### src/rtl/alu_md_unit.sv
// Execute-stage ALU with registered single-cycle ops plus iterative unsigned
// MULTU/DIVU into HI/LO; busy stalls issue while a multi-cycle op runs.
module alu_md_unit #(
    parameter int WIDTH = 32
) (
    input  logic             clk,
    input  logic             rst,
    input  logic             in_valid,
    input  logic [1:0]       aluop,
    input  logic [5:0]       funct,
    input  logic [WIDTH-1:0] a,
    input  logic [WIDTH-1:0] b,
    output logic [WIDTH-1:0] result,
    output logic             zero,
    output logic             out_valid,
    output logic             busy,
    output logic [WIDTH-1:0] hi,
    output logic [WIDTH-1:0] lo
);

    localparam int CW = $clog2(WIDTH);
    localparam logic [CW-1:0] LAST_ITER = CW'(WIDTH - 1);

    typedef enum logic [1:0] {S_IDLE, S_MUL, S_DIV, S_DONE} state_t;
    typedef enum logic [3:0] {
        OP_ADD, OP_SUB, OP_AND, OP_OR, OP_SLT,
        OP_MULTU, OP_DIVU, OP_MFHI, OP_MFLO
    } op_t;

    state_t           state_q, state_d;
    logic [CW-1:0]    cnt_q, cnt_d;
    logic [WIDTH-1:0] acc_q, acc_d;
    logic [WIDTH-1:0] work_q, work_d;
    logic [WIDTH-1:0] opnd_q, opnd_d;
    logic [WIDTH-1:0] hi_q, hi_d;
    logic [WIDTH-1:0] lo_q, lo_d;
    logic [WIDTH-1:0] result_q, result_d;
    logic             zero_q, zero_d;
    logic             out_valid_q, out_valid_d;

    op_t              op;
    logic [WIDTH-1:0] alu_res;

    always_comb begin
        op = OP_AND;
        case (aluop)
            2'b00: op = OP_ADD;
            2'b01: op = OP_SUB;
            2'b10: begin
                case (funct)
                    6'b100000: op = OP_ADD;
                    6'b100010: op = OP_SUB;
                    6'b100100: op = OP_AND;
                    6'b100101: op = OP_OR;
                    6'b101010: op = OP_SLT;
                    6'b011001: op = OP_MULTU;
                    6'b011011: op = OP_DIVU;
                    6'b010000: op = OP_MFHI;
                    6'b010010: op = OP_MFLO;
                    default:   op = OP_AND;
                endcase
            end
            default: op = OP_AND;
        endcase
    end

    always_comb begin
        alu_res = a & b;
        case (op)
            OP_ADD:  alu_res = a + b;
            OP_SUB:  alu_res = a - b;
            OP_OR:   alu_res = a | b;
            OP_SLT:  alu_res = {{(WIDTH-1){1'b0}}, ($signed(a) < $signed(b))};
            OP_MFHI: alu_res = hi_q;
            OP_MFLO: alu_res = lo_q;
            default: alu_res = a & b;
        endcase
    end

    // Multiply: acc holds the running high half, work shifts the multiplier
    // out of its LSB while product bits enter from the top.
    logic [WIDTH:0]   mul_sum;
    logic [WIDTH-1:0] mul_acc_nxt, mul_work_nxt;
    assign mul_sum      = {1'b0, acc_q} + (work_q[0] ? {1'b0, opnd_q} : '0);
    assign mul_acc_nxt  = mul_sum[WIDTH:1];
    assign mul_work_nxt = {mul_sum[0], work_q[WIDTH-1:1]};

    // Divide: acc is the partial remainder, work shifts the dividend out of
    // its MSB and quotient bits in at the LSB. A zero divisor yields q=~0, r=a.
    logic [WIDTH:0]   div_trial;
    logic [WIDTH-1:0] div_diff, div_acc_nxt, div_work_nxt;
    logic             div_ge;
    assign div_trial    = {acc_q, work_q[WIDTH-1]};
    assign div_ge       = div_trial >= {1'b0, opnd_q};
    assign div_diff     = div_trial[WIDTH-1:0] - opnd_q;
    assign div_acc_nxt  = div_ge ? div_diff : div_trial[WIDTH-1:0];
    assign div_work_nxt = {work_q[WIDTH-2:0], div_ge};

    always_comb begin
        state_d     = state_q;
        cnt_d       = cnt_q;
        acc_d       = acc_q;
        work_d      = work_q;
        opnd_d      = opnd_q;
        hi_d        = hi_q;
        lo_d        = lo_q;
        result_d    = result_q;
        zero_d      = zero_q;
        out_valid_d = 1'b0;

        case (state_q)
            S_IDLE: begin
                if (in_valid) begin
                    if (op == OP_MULTU) begin
                        state_d = S_MUL;
                        cnt_d   = '0;
                        acc_d   = '0;
                        work_d  = b;
                        opnd_d  = a;
                    end else if (op == OP_DIVU) begin
                        state_d = S_DIV;
                        cnt_d   = '0;
                        acc_d   = '0;
                        work_d  = a;
                        opnd_d  = b;
                    end else begin
                        result_d    = alu_res;
                        zero_d      = (alu_res == '0);
                        out_valid_d = 1'b1;
                    end
                end
            end
            S_MUL: begin
                acc_d  = mul_acc_nxt;
                work_d = mul_work_nxt;
                cnt_d  = cnt_q + CW'(1);
                if (cnt_q == LAST_ITER) begin
                    state_d     = S_DONE;
                    cnt_d       = '0;
                    hi_d        = mul_acc_nxt;
                    lo_d        = mul_work_nxt;
                    result_d    = mul_work_nxt;
                    zero_d      = (mul_work_nxt == '0);
                    out_valid_d = 1'b1;
                end
            end
            S_DIV: begin
                acc_d  = div_acc_nxt;
                work_d = div_work_nxt;
                cnt_d  = cnt_q + CW'(1);
                if (cnt_q == LAST_ITER) begin
                    state_d     = S_DONE;
                    cnt_d       = '0;
                    hi_d        = div_acc_nxt;
                    lo_d        = div_work_nxt;
                    result_d    = div_work_nxt;
                    zero_d      = (div_work_nxt == '0);
                    out_valid_d = 1'b1;
                end
            end
            default: state_d = S_IDLE;
        endcase
    end

    always_ff @(posedge clk) begin
        if (rst) begin
            state_q     <= S_IDLE;
            cnt_q       <= '0;
            acc_q       <= '0;
            work_q      <= '0;
            opnd_q      <= '0;
            hi_q        <= '0;
            lo_q        <= '0;
            result_q    <= '0;
            zero_q      <= 1'b0;
            out_valid_q <= 1'b0;
        end else begin
            state_q     <= state_d;
            cnt_q       <= cnt_d;
            acc_q       <= acc_d;
            work_q      <= work_d;
            opnd_q      <= opnd_d;
            hi_q        <= hi_d;
            lo_q        <= lo_d;
            result_q    <= result_d;
            zero_q      <= zero_d;
            out_valid_q <= out_valid_d;
        end
    end

    assign result    = result_q;
    assign zero      = zero_q;
    assign out_valid = out_valid_q;
    assign busy      = (state_q != S_IDLE);
    assign hi        = hi_q;
    assign lo        = lo_q;

endmodule

### config.mk
export PLATFORM = asap7
export DESIGN_NAME = alu_md_unit
export DESIGN_NICKNAME = d
export VERILOG_FILES = /design/src/rtl/alu_md_unit.sv
export SDC_FILE = /design/constraint.sdc
export NUM_CORES = 1
export LEC_CHECK = 0
export ABC_CLOCK_PERIOD_IN_PS = 710
export BUFFER_PORTS_ARGS = -buffer_cell BUFx2_ASAP7_75t_R
export CORE_MARGIN = 3
export CORE_UTILIZATION = 63
export CORNER = BC
export CTS_CLUSTER_SIZE = 16
export DETAILED_ROUTE_END_ITERATION = 8
export GPL_TIMING_DRIVEN = 0
export PLACE_DENSITY_LB_ADDON = 0.12
export SYNTH_ARGS = -nofsm -noshare
export SYNTH_HDL_FRONTEND = slang
export SYNTH_SLANG_ARGS = --single-unit
### constraint.sdc
# times in ps, capacitances in fF
create_clock -name clk -period 710 [get_ports clk]
set_input_delay 213 -clock clk [delete_from_list [all_inputs] [get_ports clk]]
set_output_delay 213 -clock clk [all_outputs]
set_load 2 [all_outputs]
==> results of run 1 <==
cell usage in the layout (no fill, tap or decap), types with 64 or more instances in the layout:
| cell | netlist | layout |
|---|---|---|
| AND2x2 | 246 | 246 |
| AND3x1 | 81 | 81 |
| AO21x1 | 292 | 292 |
| AOI211x1 | 73 | 73 |
| BUFx2 | 233 | 355 |
| DFFHQNx1 | 201 | 201 |
| INVx1 | 255 | 255 |
| MAJx2 | 82 | 82 |
| NAND2x1 | 151 | 151 |
| NOR2x1 | 98 | 98 |
| OA211x2 | 195 | 195 |
| OA21x2 | 180 | 180 |
| OAI21x1 | 64 | 64 |
| OR2x2 | 64 | 64 |
| OR3x1 | 101 | 101 |
| XNOR2x2 | 152 | 152 |
worst paths after layout:
check	start	to	slack, ps	cells past startpoint
max reg2reg	work_q[0]$_SDFFE_PP0P_	hi[27]$_SDFFE_PP0P_	137	18
max	b[6]	zero$_SDFFE_PP0P_	98	19
min reg2reg	lo[28]$_SDFFE_PP0P_	lo[28]$_SDFFE_PP0P_	41	1
min	lo[28]$_SDFFE_PP0P_	lo[28]$_SDFFE_PP0P_	41	1
state kept, by name, indices dropped and copies added (netlist names):
signal and cells:
acc_q 32, cnt_q 5, hi 32, lo 32, opnd_q 32, out_valid 1, result 32, state_q 2
work_q 32, zero 1
logic make-up after synthesis:
family          share of synthesized area [%]
buf+inv                                  8.97
simple gates                             23.2
xor+xnor                                 9.86
compound gates                           36.8
flops                                    17.7
fa+ha+maj                                3.55
through the flow:
step	cell area [um2]	setup WS [ps]	power, uW	std cells	hold slack, ps
after detailed placement	346	35.7	907	3164	40.4
after global routing	351	89.1	1310	3183	42.1
final	351	98.2	1290	3183	40.7
after CTS	351	106	1280	3183	40.8
after floorplan	332	88.1	834	2874	39.0
after global placement	346	37.7	903	3164	40.2
worst max-delay path: stages:
cell and delay, ps:
BUFx2 22, XNOR2x2 29, AND2x2 18, AND4x1 23, AOI221x1 32, OAI21x1 29
AO211x2 32, NAND2x1 10, OA21x2 20, OR3x1 20, AND2x2 16, FAx1 24
NOR2x1 14, AO222x2 34, NOR3x1 12, AND5x2 30, AND5x1 33, AND5x1 33
OA21x2 18
report_power, final:
group	internal, uW	switching [uW]
Combinational	216	244
Sequential	439	4.82
Clock	220	168
Total	876	417
synth_stat cells, drive strengths merged (10+ instances only):
library cell    n
AND5           19
OR3           102
AO221          63
OR5            10
NOR2           99
OAI21          64
OR4            15
OA222          11
AND3           81
AND4           36
MAJ            82
XNOR2         152
OA21          180
AOI211         73
AND2          246
AO21          292
AOI21          49
NAND2         151
XOR2           52
DFFHQN        201
OA211         195
AO22           15
AOI22          10
AO31           17
AO32           23
BUF           248
INV           257
OR2            64
cell type report:
class	count	area, um2	area share, %
Sequential cell	201	58.6	16.7
Multi-Input combinational cell	2168	244	69.3
Tap cell	168	4.90	1.39
Buffer	248	18.5	5.27
Inverter	257	11.3	3.21
Timing Repair Buffer	122	8.89	2.53
Clock buffer	19	5.57	1.59
layer usage:
metal	GRT usage, %	up-vias	routed length (um)
M4	8.34	398	2510
M5	4.38	8	572
M6	0	0	6
M3	29.2	3637	5030
M1	-	10500	-
M2	34.5	16000	3460
M7	0	-	0
==> flow_summary.json, run 1 <==
{
  "status": "complete, no violations",
  "async_flop_share_pct": 0,
  "grt.overflow.total": 0,
  "post-route-min-period_ps": 612,
  "synth_top_area_share_pct": 17.7,
  "antenna_cells": 0,
  "die_h_um": 29.0,
  "syn-instance-count": 2874,
  "n_fill_cell": 2848,
  "cp-end-kind": "flip-flop",
  "place.gp.congestion": 0.674,
  "synth_nets": 2954,
  "tightestPinTransition_ps": 91.5,
  "cts_resized": 0,
  "setup_tns_ps": 0,
  "finalSetupViolations": 0,
  "avgSynthCellArea_um2": 0.116,
  "cts_buffers": 16,
  "relSlewSlack_pct": 71.4,
  "synth_area_um2": 332,
  "yosys_warnings": 1,
  "cts_tree": "done",
  "clockRootBuffer": "BUFx8",
  "critical_path_required_ps": 766,
  "rsz0062_at_grt": "no",
  "final-hold-violation-count": 0,
  "synth_area_leader_cell": "DFFHQNx1",
  "timing.final.crit_share_pct": 86.2,
  "vias": 30500,
  "cts.hold.buffers_added": 0,
  "worstPathArrival_ps": 667,
  "wl_per_cell_um": 3.64,
  "ys_ff_latch": 201,
  "coreArea_um2": 519,
  "numPortBuffers": 122,
  "worstSetupPathType": "in2reg",
  "cts_buffer_depth": 3,
  "total_leakage_power_uw": 0.256,
  "irDropWorstVdd_mv": 2.14,
  "fmax_mhz": 1630,
  "finalNetCount": 3094,
  "antenna_left": 0,
  "rows": 84,
  "cts_setup_buffers": 0,
  "drive_above_1_share_pct": 47.2,
  "dieArea_um2": 838,
  "grtUsageTotal_pct": 15.7,
  "p_per_area_mw_per_mm2": 3680,
  "start_util_pct": 63.9,
  "hold_class": "reg2reg",
  "firstDrtPassIters": 5,
  "grt_max_degree": 17,
  "syn_to_final_growth_pct": 5.83,
  "synth_flop_cell": "DFFHQNx1",
  "yosysUniqueCellTypes": 45,
  "hpwl_mm": 9.45,
  "cp_max_fo": 9,
  "clkLatencyLatePin_ps": 68,
  "slew_viol_final": 0,
  "vias_per_cell": 9.60,
  "max_cap_viol_count": 0,
  "drt-total-wl_mm": 11.6,
  "synthTopCellsByArea": "DFFHQNx1 18%, AO21x1 7.7%, XNOR2x2 7.3%, OA211x2 6.9%, AND2x2 6.5%",
  "grt_pass1_wl_mm": 16.1,
  "seq_area_frac_synth_pct": 17.7,
  "grt_pass1_vias": 25600,
  "start_kind": "input pin",
  "io_pins": 174,
  "drt_iter0_drc": 997,
  "post-route-util_pct": 67.7,
  "clkTransAtPathRegs_ps": 11,
  "cts.sinks": 201,
  "die_w_um": 29.0,
  "drc": 0,
  "cts_max_level": 1,
  "skew_ps": 6.73
}
Note: power is estimated with default switching activity, not from simulation.
==> run 2, diff against run 1 <==
--- a/config.mk
+++ b/config.mk
@@ -7,8 +7,10 @@
 export LEC_CHECK = 0
 export ABC_CLOCK_PERIOD_IN_PS = 710
 export BUFFER_PORTS_ARGS = -buffer_cell BUFx2_ASAP7_75t_R
+export CELL_PAD_IN_SITES_DETAIL_PLACEMENT = 1
+export CELL_PAD_IN_SITES_GLOBAL_PLACEMENT = 1
 export CORE_MARGIN = 3
-export CORE_UTILIZATION = 63
+export CORE_UTILIZATION = 49
 export CORNER = BC
 export CTS_CLUSTER_SIZE = 16
 export DETAILED_ROUTE_END_ITERATION = 8
==> flow_summary.json, run 2 (synthesized netlist as in run 1, its figures left out) <==
{
  "finalNetCount": 3094,
  "firstDrtPassIters": 7,
  "place.gp.congestion": 0.691,
  "p_seq_share_pct": 34.1,
  "hold_class": "reg2reg",
  "drt_iter0_drc": 881,
  "coreArea_um2": 666,
  "rsz0062_at_grt": "no",
  "grt_max_degree": 17,
  "drc": 0,
  "p_per_area_mw_per_mm2": 3690,
  "m3_length_mm": 5.82,
  "cts_tree": "done",
  "grtUsageTotal_pct": 14.4,
  "power_frac_clock_pct": 30.0,
  "cts.hold.buffers_added": 0,
  "clkTransAtPathRegs_ps": 11,
  "slew_viol_final": 0,
  "hold_depth": 1,
  "max_stage_delay_ps": 34,
  "grt_pass1_wl_mm": 18.0,
  "drive_above_1_share_pct": 47.2,
  "cts_buffers": 16,
  "fin_ws_ps": 89.9,
  "hpwl_mm": 10.8,
  "clkLatencyLatePin_ps": 67,
  "cpLargestDelayFamily": "simple AND/OR/NAND/NOR gates",
  "skew_ps": 6.45,
  "final-hold-violation-count": 0,
  "die_w_um": 32.0,
  "dieArea_mm2": 0.00103,
  "max_cap_viol_count": 0,
  "irDropWorstVdd_mv": 2.89,
  "cts_buffer_depth": 3,
  "worstSetupPathType": "in2reg",
  "drt-total-wl_mm": 13.2,
  "cp_slowest_cell": "AND5x1",
  "syn_to_final_growth_pct": 6.45,
  "io_pins": 174,
  "start_kind": "input pin",
  "wl_m4_mm": 2.29,
  "post-route-min-period_ps": 620,
  "setup_tns_ps": 0,
  "vias": 30900,
  "final_cell_mix": "355 x BUFx2, 292 x AO21x1, 255 x INVx1",
  "relSlewSlack_pct": 71.6,
  "antenna_left": 0,
  "start_util_pct": 49.8,
  "final_common_cell": "BUFx2",
  "total_leakage_power_uw": 0.256,
  "swShare_pct": 32.8,
  "wl_per_cell_um": 4.05,
  "clockRootBuffer": "BUFx8",
  "cts.sinks": 201,
  "grt_pass1_vias": 26400,
  "pre_cts_ws_ps": 24.6,
  "fmax_mhz": 1610,
  "intPower_uw": 876,
  "grt.overflow.total": 0,
  "critPathBufInv": 1,
  "rows": 95,
  "cp_max_fo": 9,
  "numPortBuffers": 122,
  "wl_m2_mm": 4.50,
  "die_h_um": 32.0,
  "cp.depth": 19,
  "path_cells": "BUFx2 > XNOR2x2 > AND2x2 > AND4x1 > AOI221x1 > OAI21x1 > AO211x2 > NAND2x1 > OA21x2 > OR3x1 > AND2x2 > FAx1 > NOR2x1 > AO222x2 > NOR3x1 > AND5x2 > AND5x1 > AND5x1 > OA21x2",
  "rr_worst_depth": 18,
  "vias_per_cell": 9.50,
  "status": "complete, no violations",
  "switching_power_uw": 427,
  "cp-end-kind": "flip-flop",
  "tightestPinTransition_ps": 90.8,
  "timing.final.crit_share_pct": 87.3,
  "antenna_cells": 0,
  "cts_max_level": 1,
  "worstPathArrival_ps": 676,
  "finalSetupViolations": 0,
  "critical_path_required_ps": 766,
  "cts_setup_buffers": 0,
  "p_comb_share_pct": 35.9,
  "r2r_slack_ps": 113,
  "cts_resized": 0,
  "n_fill_cell": 4916
}
==> run 2: cell counts in the layout (fill, tap and decap cells not counted) <==
No cell type changed its count.
==> run 2: routing by layer <==
metal | up-vias | share of wire, % | global-route usage [%]
M1 | 10500 | - | -
M2 | 17200 | 34 | 32.3
M3 | 2868 | 44 | 27.3
M4 | 326 | 17 | 7.11
M5 | 10 | 4.1 | 3.71
M6 | 0 | 0.030 | 0
M7 | - | 0 | 0
==> run 2: power by group through the flow <==
stage / logic, uW / registers [uW] / clock network (uW)
after floorplan: 378 / 456 / 0
after global placement: 456 / 457 / 0
after detailed placement: 460 / 457 / 0
after CTS: 461 / 444 / 386
after global routing: 479 / 444 / 398
final: 468 / 444 / 391
==> run 2: final timing paths <==
check | from | end
min | result[17]$_SDFFE_PP0P_ | result[17]$_SDFFE_PP0P_
max reg2reg | work_q[0]$_SDFFE_PP0P_ | hi[29]$_SDFFE_PP0P_
max | b[6] | zero$_SDFFE_PP0P_
min reg2reg | result[17]$_SDFFE_PP0P_ | result[17]$_SDFFE_PP0P_
==> run 2: area by class of cell <==
type | count | area, um2 | share of cell area, %
Buffer | 248 | 18.5 | 5.24
Clock buffer | 19 | 5.57 | 1.58
Inverter | 257 | 11.3 | 3.19
Multi-Input combinational cell | 2168 | 244 | 68.9
Sequential cell | 201 | 58.6 | 16.6
Tap cell | 238 | 6.94 | 1.96
Timing Repair Buffer | 122 | 8.89 | 2.52
==> run 2: metrics by stage <==
stage / cells / instance area (um2) / hold slack [ps] / utilization (%) / total power, uW
after floorplan: 2874 / 332 / 39.0 / - / 834
after detailed placement: 3234 / 348 / 40.3 / 52.2 / 917
after global placement: 3234 / 348 / 40.1 / 52.2 / 913
after CTS: 3253 / 353 / 40.8 / 53.0 / 1290
final: 3253 / 353 / 40.7 / 53.0 / 1300
after global routing: 3253 / 353 / 42.0 / 53.0 / 1320
==> run 3, diff against run 2 <==
--- a/config.mk
+++ b/config.mk
@@ -6,14 +6,15 @@
 export NUM_CORES = 1
 export LEC_CHECK = 0
 export ABC_CLOCK_PERIOD_IN_PS = 710
-export BUFFER_PORTS_ARGS = -buffer_cell BUFx2_ASAP7_75t_R
 export CELL_PAD_IN_SITES_DETAIL_PLACEMENT = 1
 export CELL_PAD_IN_SITES_GLOBAL_PLACEMENT = 1
+export CORE_ASPECT_RATIO = 0.5
 export CORE_MARGIN = 3
-export CORE_UTILIZATION = 49
+export CORE_UTILIZATION = 51
 export CORNER = BC
 export CTS_CLUSTER_SIZE = 16
 export DETAILED_ROUTE_END_ITERATION = 8
+export DONT_BUFFER_PORTS = 1
 export GPL_TIMING_DRIVEN = 0
 export PLACE_DENSITY_LB_ADDON = 0.12
 export SYNTH_ARGS = -nofsm -noshare
==> flow_summary.json, run 3 (synthesized netlist as in run 1, its figures left out) <==
{
  "critical_path_required_ps": 765,
  "place.gp.congestion": 0.652,
  "vias_per_cell": 9.68,
  "final_common_cell": "AO21x1",
  "post-route-min-period_ps": 614,
  "drive_above_1_share_pct": 45.0,
  "cts_resized": 0,
  "clkTransAtPathRegs_ps": 10,
  "die_w_um": 42.1,
  "final_cell_mix": "292 x AO21x1, 255 x INVx1, 246 x AND2x2",
  "cp_max_fo": 9,
  "setup.worst_path.end": "zero$_SDFFE_PP0P_",
  "swShare_pct": 32.8,
  "grt_max_degree": 17,
  "cts_setup_buffers": 0,
  "grt_pass1_vias": 25600,
  "clockRootBuffer": "BUFx8",
  "p_per_area_mw_per_mm2": 3730,
  "worstPathArrival_ps": 669,
  "die_h_um": 24.0,
  "start_kind": "input pin",
  "antenna_cells": 0,
  "cts.sinks": 201,
  "io_pins": 174,
  "tightestPinTransition_ps": 101,
  "max_cap_viol_count": 0,
  "cts_buffer_depth": 3,
  "intPower_uw": 859,
  "final-hold-violation-count": 0,
  "irDropWorstVdd_mv": 1.57,
  "skew_ps": 6.48,
  "rr_worst_depth": 18,
  "rsz0062_at_grt": "no",
  "cts_buffers": 16,
  "setup_tns_ps": 0,
  "finalSetupViolations": 0,
  "hold_class": "reg2reg",
  "max_stage_delay_ps": 36,
  "antenna_left": 0,
  "path_cells": "BUFx2 > XNOR2x2 > AND2x2 > AND4x1 > AOI221x1 > OAI21x1 > AO211x2 > NAND2x1 > OA21x2 > OR3x1 > AND2x2 > FAx1 > NOR2x1 > AO222x2 > NOR3x1 > AND5x2 > AND5x1 > AND5x1 > OA21x2",
  "post-route-util_pct": 54.2,
  "drc": 0,
  "worstSetupPathType": "in2reg",
  "hpwl_mm": 10.2,
  "cp-end-kind": "flip-flop",
  "cts_tree": "done",
  "p_comb_share_pct": 35.2,
  "firstDrtPassIters": 4,
  "n_fill_cell": 4697,
  "grtUsageTotal_pct": 13.9,
  "p_seq_share_pct": 34.7,
  "slew_viol_final": 0,
  "r2r-end": "hi[29]$_SDFFE_PP0P_",
  "vias": 29600,
  "switching_power_uw": 419,
  "relSlewSlack_pct": 68.4,
  "critPathLaunch": "b[6]",
  "wl_per_cell_um": 4.06,
  "start_util_pct": 52.5,
  "dieArea_mm2": 0.00101,
  "clkLatencyLatePin_ps": 68,
  "grt_pass1_wl_mm": 17.1,
  "r2r_slack_ps": 129,
  "total_leakage_power_uw": 0.248,
  "fin_total_pwr_uw": 1280,
  "finalNetCount": 2972,
  "drt-total-wl_mm": 12.4,
  "reg2reg_from": "work_q[0]$_SDFFE_PP0P_",
  "numPortBuffers": 0,
  "coreArea_um2": 632,
  "cts.hold.buffers_added": 0,
  "fmax_mhz": 1630,
  "grt.overflow.total": 0,
  "cp_slowest_cell": "AOI221x1",
  "rows": 65,
  "drt_iter0_drc": 735,
  "timing.final.crit_share_pct": 86.4,
  "syn_to_final_growth_pct": 3.13,
  "power_frac_clock_pct": 30.1,
  "status": "complete, no violations",
  "cts_max_level": 1
}
-- run 3: changes by cell type in the layout (fill, tap and decap cells not counted) --
cell / change
BUFx2: -122
CKINVDCx12: +1
BUFx16f: -1
-- run 3: worst max-delay path, delay by kind of cell --
family                   cells  cell delay, ps
adder cells (fa/ha/maj)      1              20
AO/OA/AOI/OAI                6             168
XOR/XNOR                     1              29
buffers and inverters        1              22
AND/OR/NAND/NOR             10             208
-- run 3: worst min-delay path by stage --
| stage | start | endpoint | slack [ps] | depth (start not counted) |
|---|---|---|---|---|
| floorplan | hi[28]$_SDFFE_PP0P_ | hi[28]$_SDFFE_PP0P_ | 39 | 1 |
| global placement | lo[30]$_SDFFE_PP0P_ | lo[30]$_SDFFE_PP0P_ | 40 | 1 |
| detailed placement | hi[24]$_SDFFE_PP0P_ | hi[24]$_SDFFE_PP0P_ | 40 | 1 |
| CTS | hi[24]$_SDFFE_PP0P_ | hi[24]$_SDFFE_PP0P_ | 41 | 1 |
| global route | lo[26]$_SDFFE_PP0P_ | lo[26]$_SDFFE_PP0P_ | 42 | 1 |
| finish | lo[22]$_SDFFE_PP0P_ | lo[22]$_SDFFE_PP0P_ | 41 | 1 |
-- run 3: power groups by stage --
stage | registers [uW] | clock network, uW | logic [uW]
global route | 444 | 393 | 462
floorplan | 456 | 0 | 378
global placement | 457 | 0 | 441
detailed placement | 457 | 0 | 443
finish | 444 | 384 | 450
CTS | 444 | 381 | 445
-- run 3: final cells by class --
cell class / instances / area (um2) / area share, %
Clock buffer: 18 / 5.25 / 1.53
Tap cell: 163 / 4.75 / 1.39
Clock inverter: 1 / 0.379 / 0.111
Multi-Input combinational cell: 2168 / 244 / 71.2
Sequential cell: 201 / 58.6 / 17.1
Buffer: 248 / 18.5 / 5.40
Inverter: 257 / 11.3 / 3.29
-- run 3: per-layer routing --
layer	track usage (%)	routed length, um	up-vias
M7	0.00549	0	-
M6	0	15	2
M5	3.79	587	16
M4	6.45	2140	340
M3	26.1	5440	2588
M2	31.5	4230	16400
M1	-	-	10200
-- run 3: stage by stage --
| stage | hold slack, ps | cell area [um2] | setup slack (ps) | std cells |
|---|---|---|---|---|
| 2_1_floorplan | 39.0 | 332 | 88.1 | 2874 |
| 3_3_place_gp | 40.2 | 337 | 29.2 | 3037 |
| 3_5_place_dp | 40.2 | 337 | 27.3 | 3037 |
| 4_1_cts | 41.1 | 342 | 98.9 | 3056 |
| 5_1_grt | 41.8 | 342 | 86.3 | 3056 |
| 6_report | 40.9 | 342 | 96.3 | 3056 |
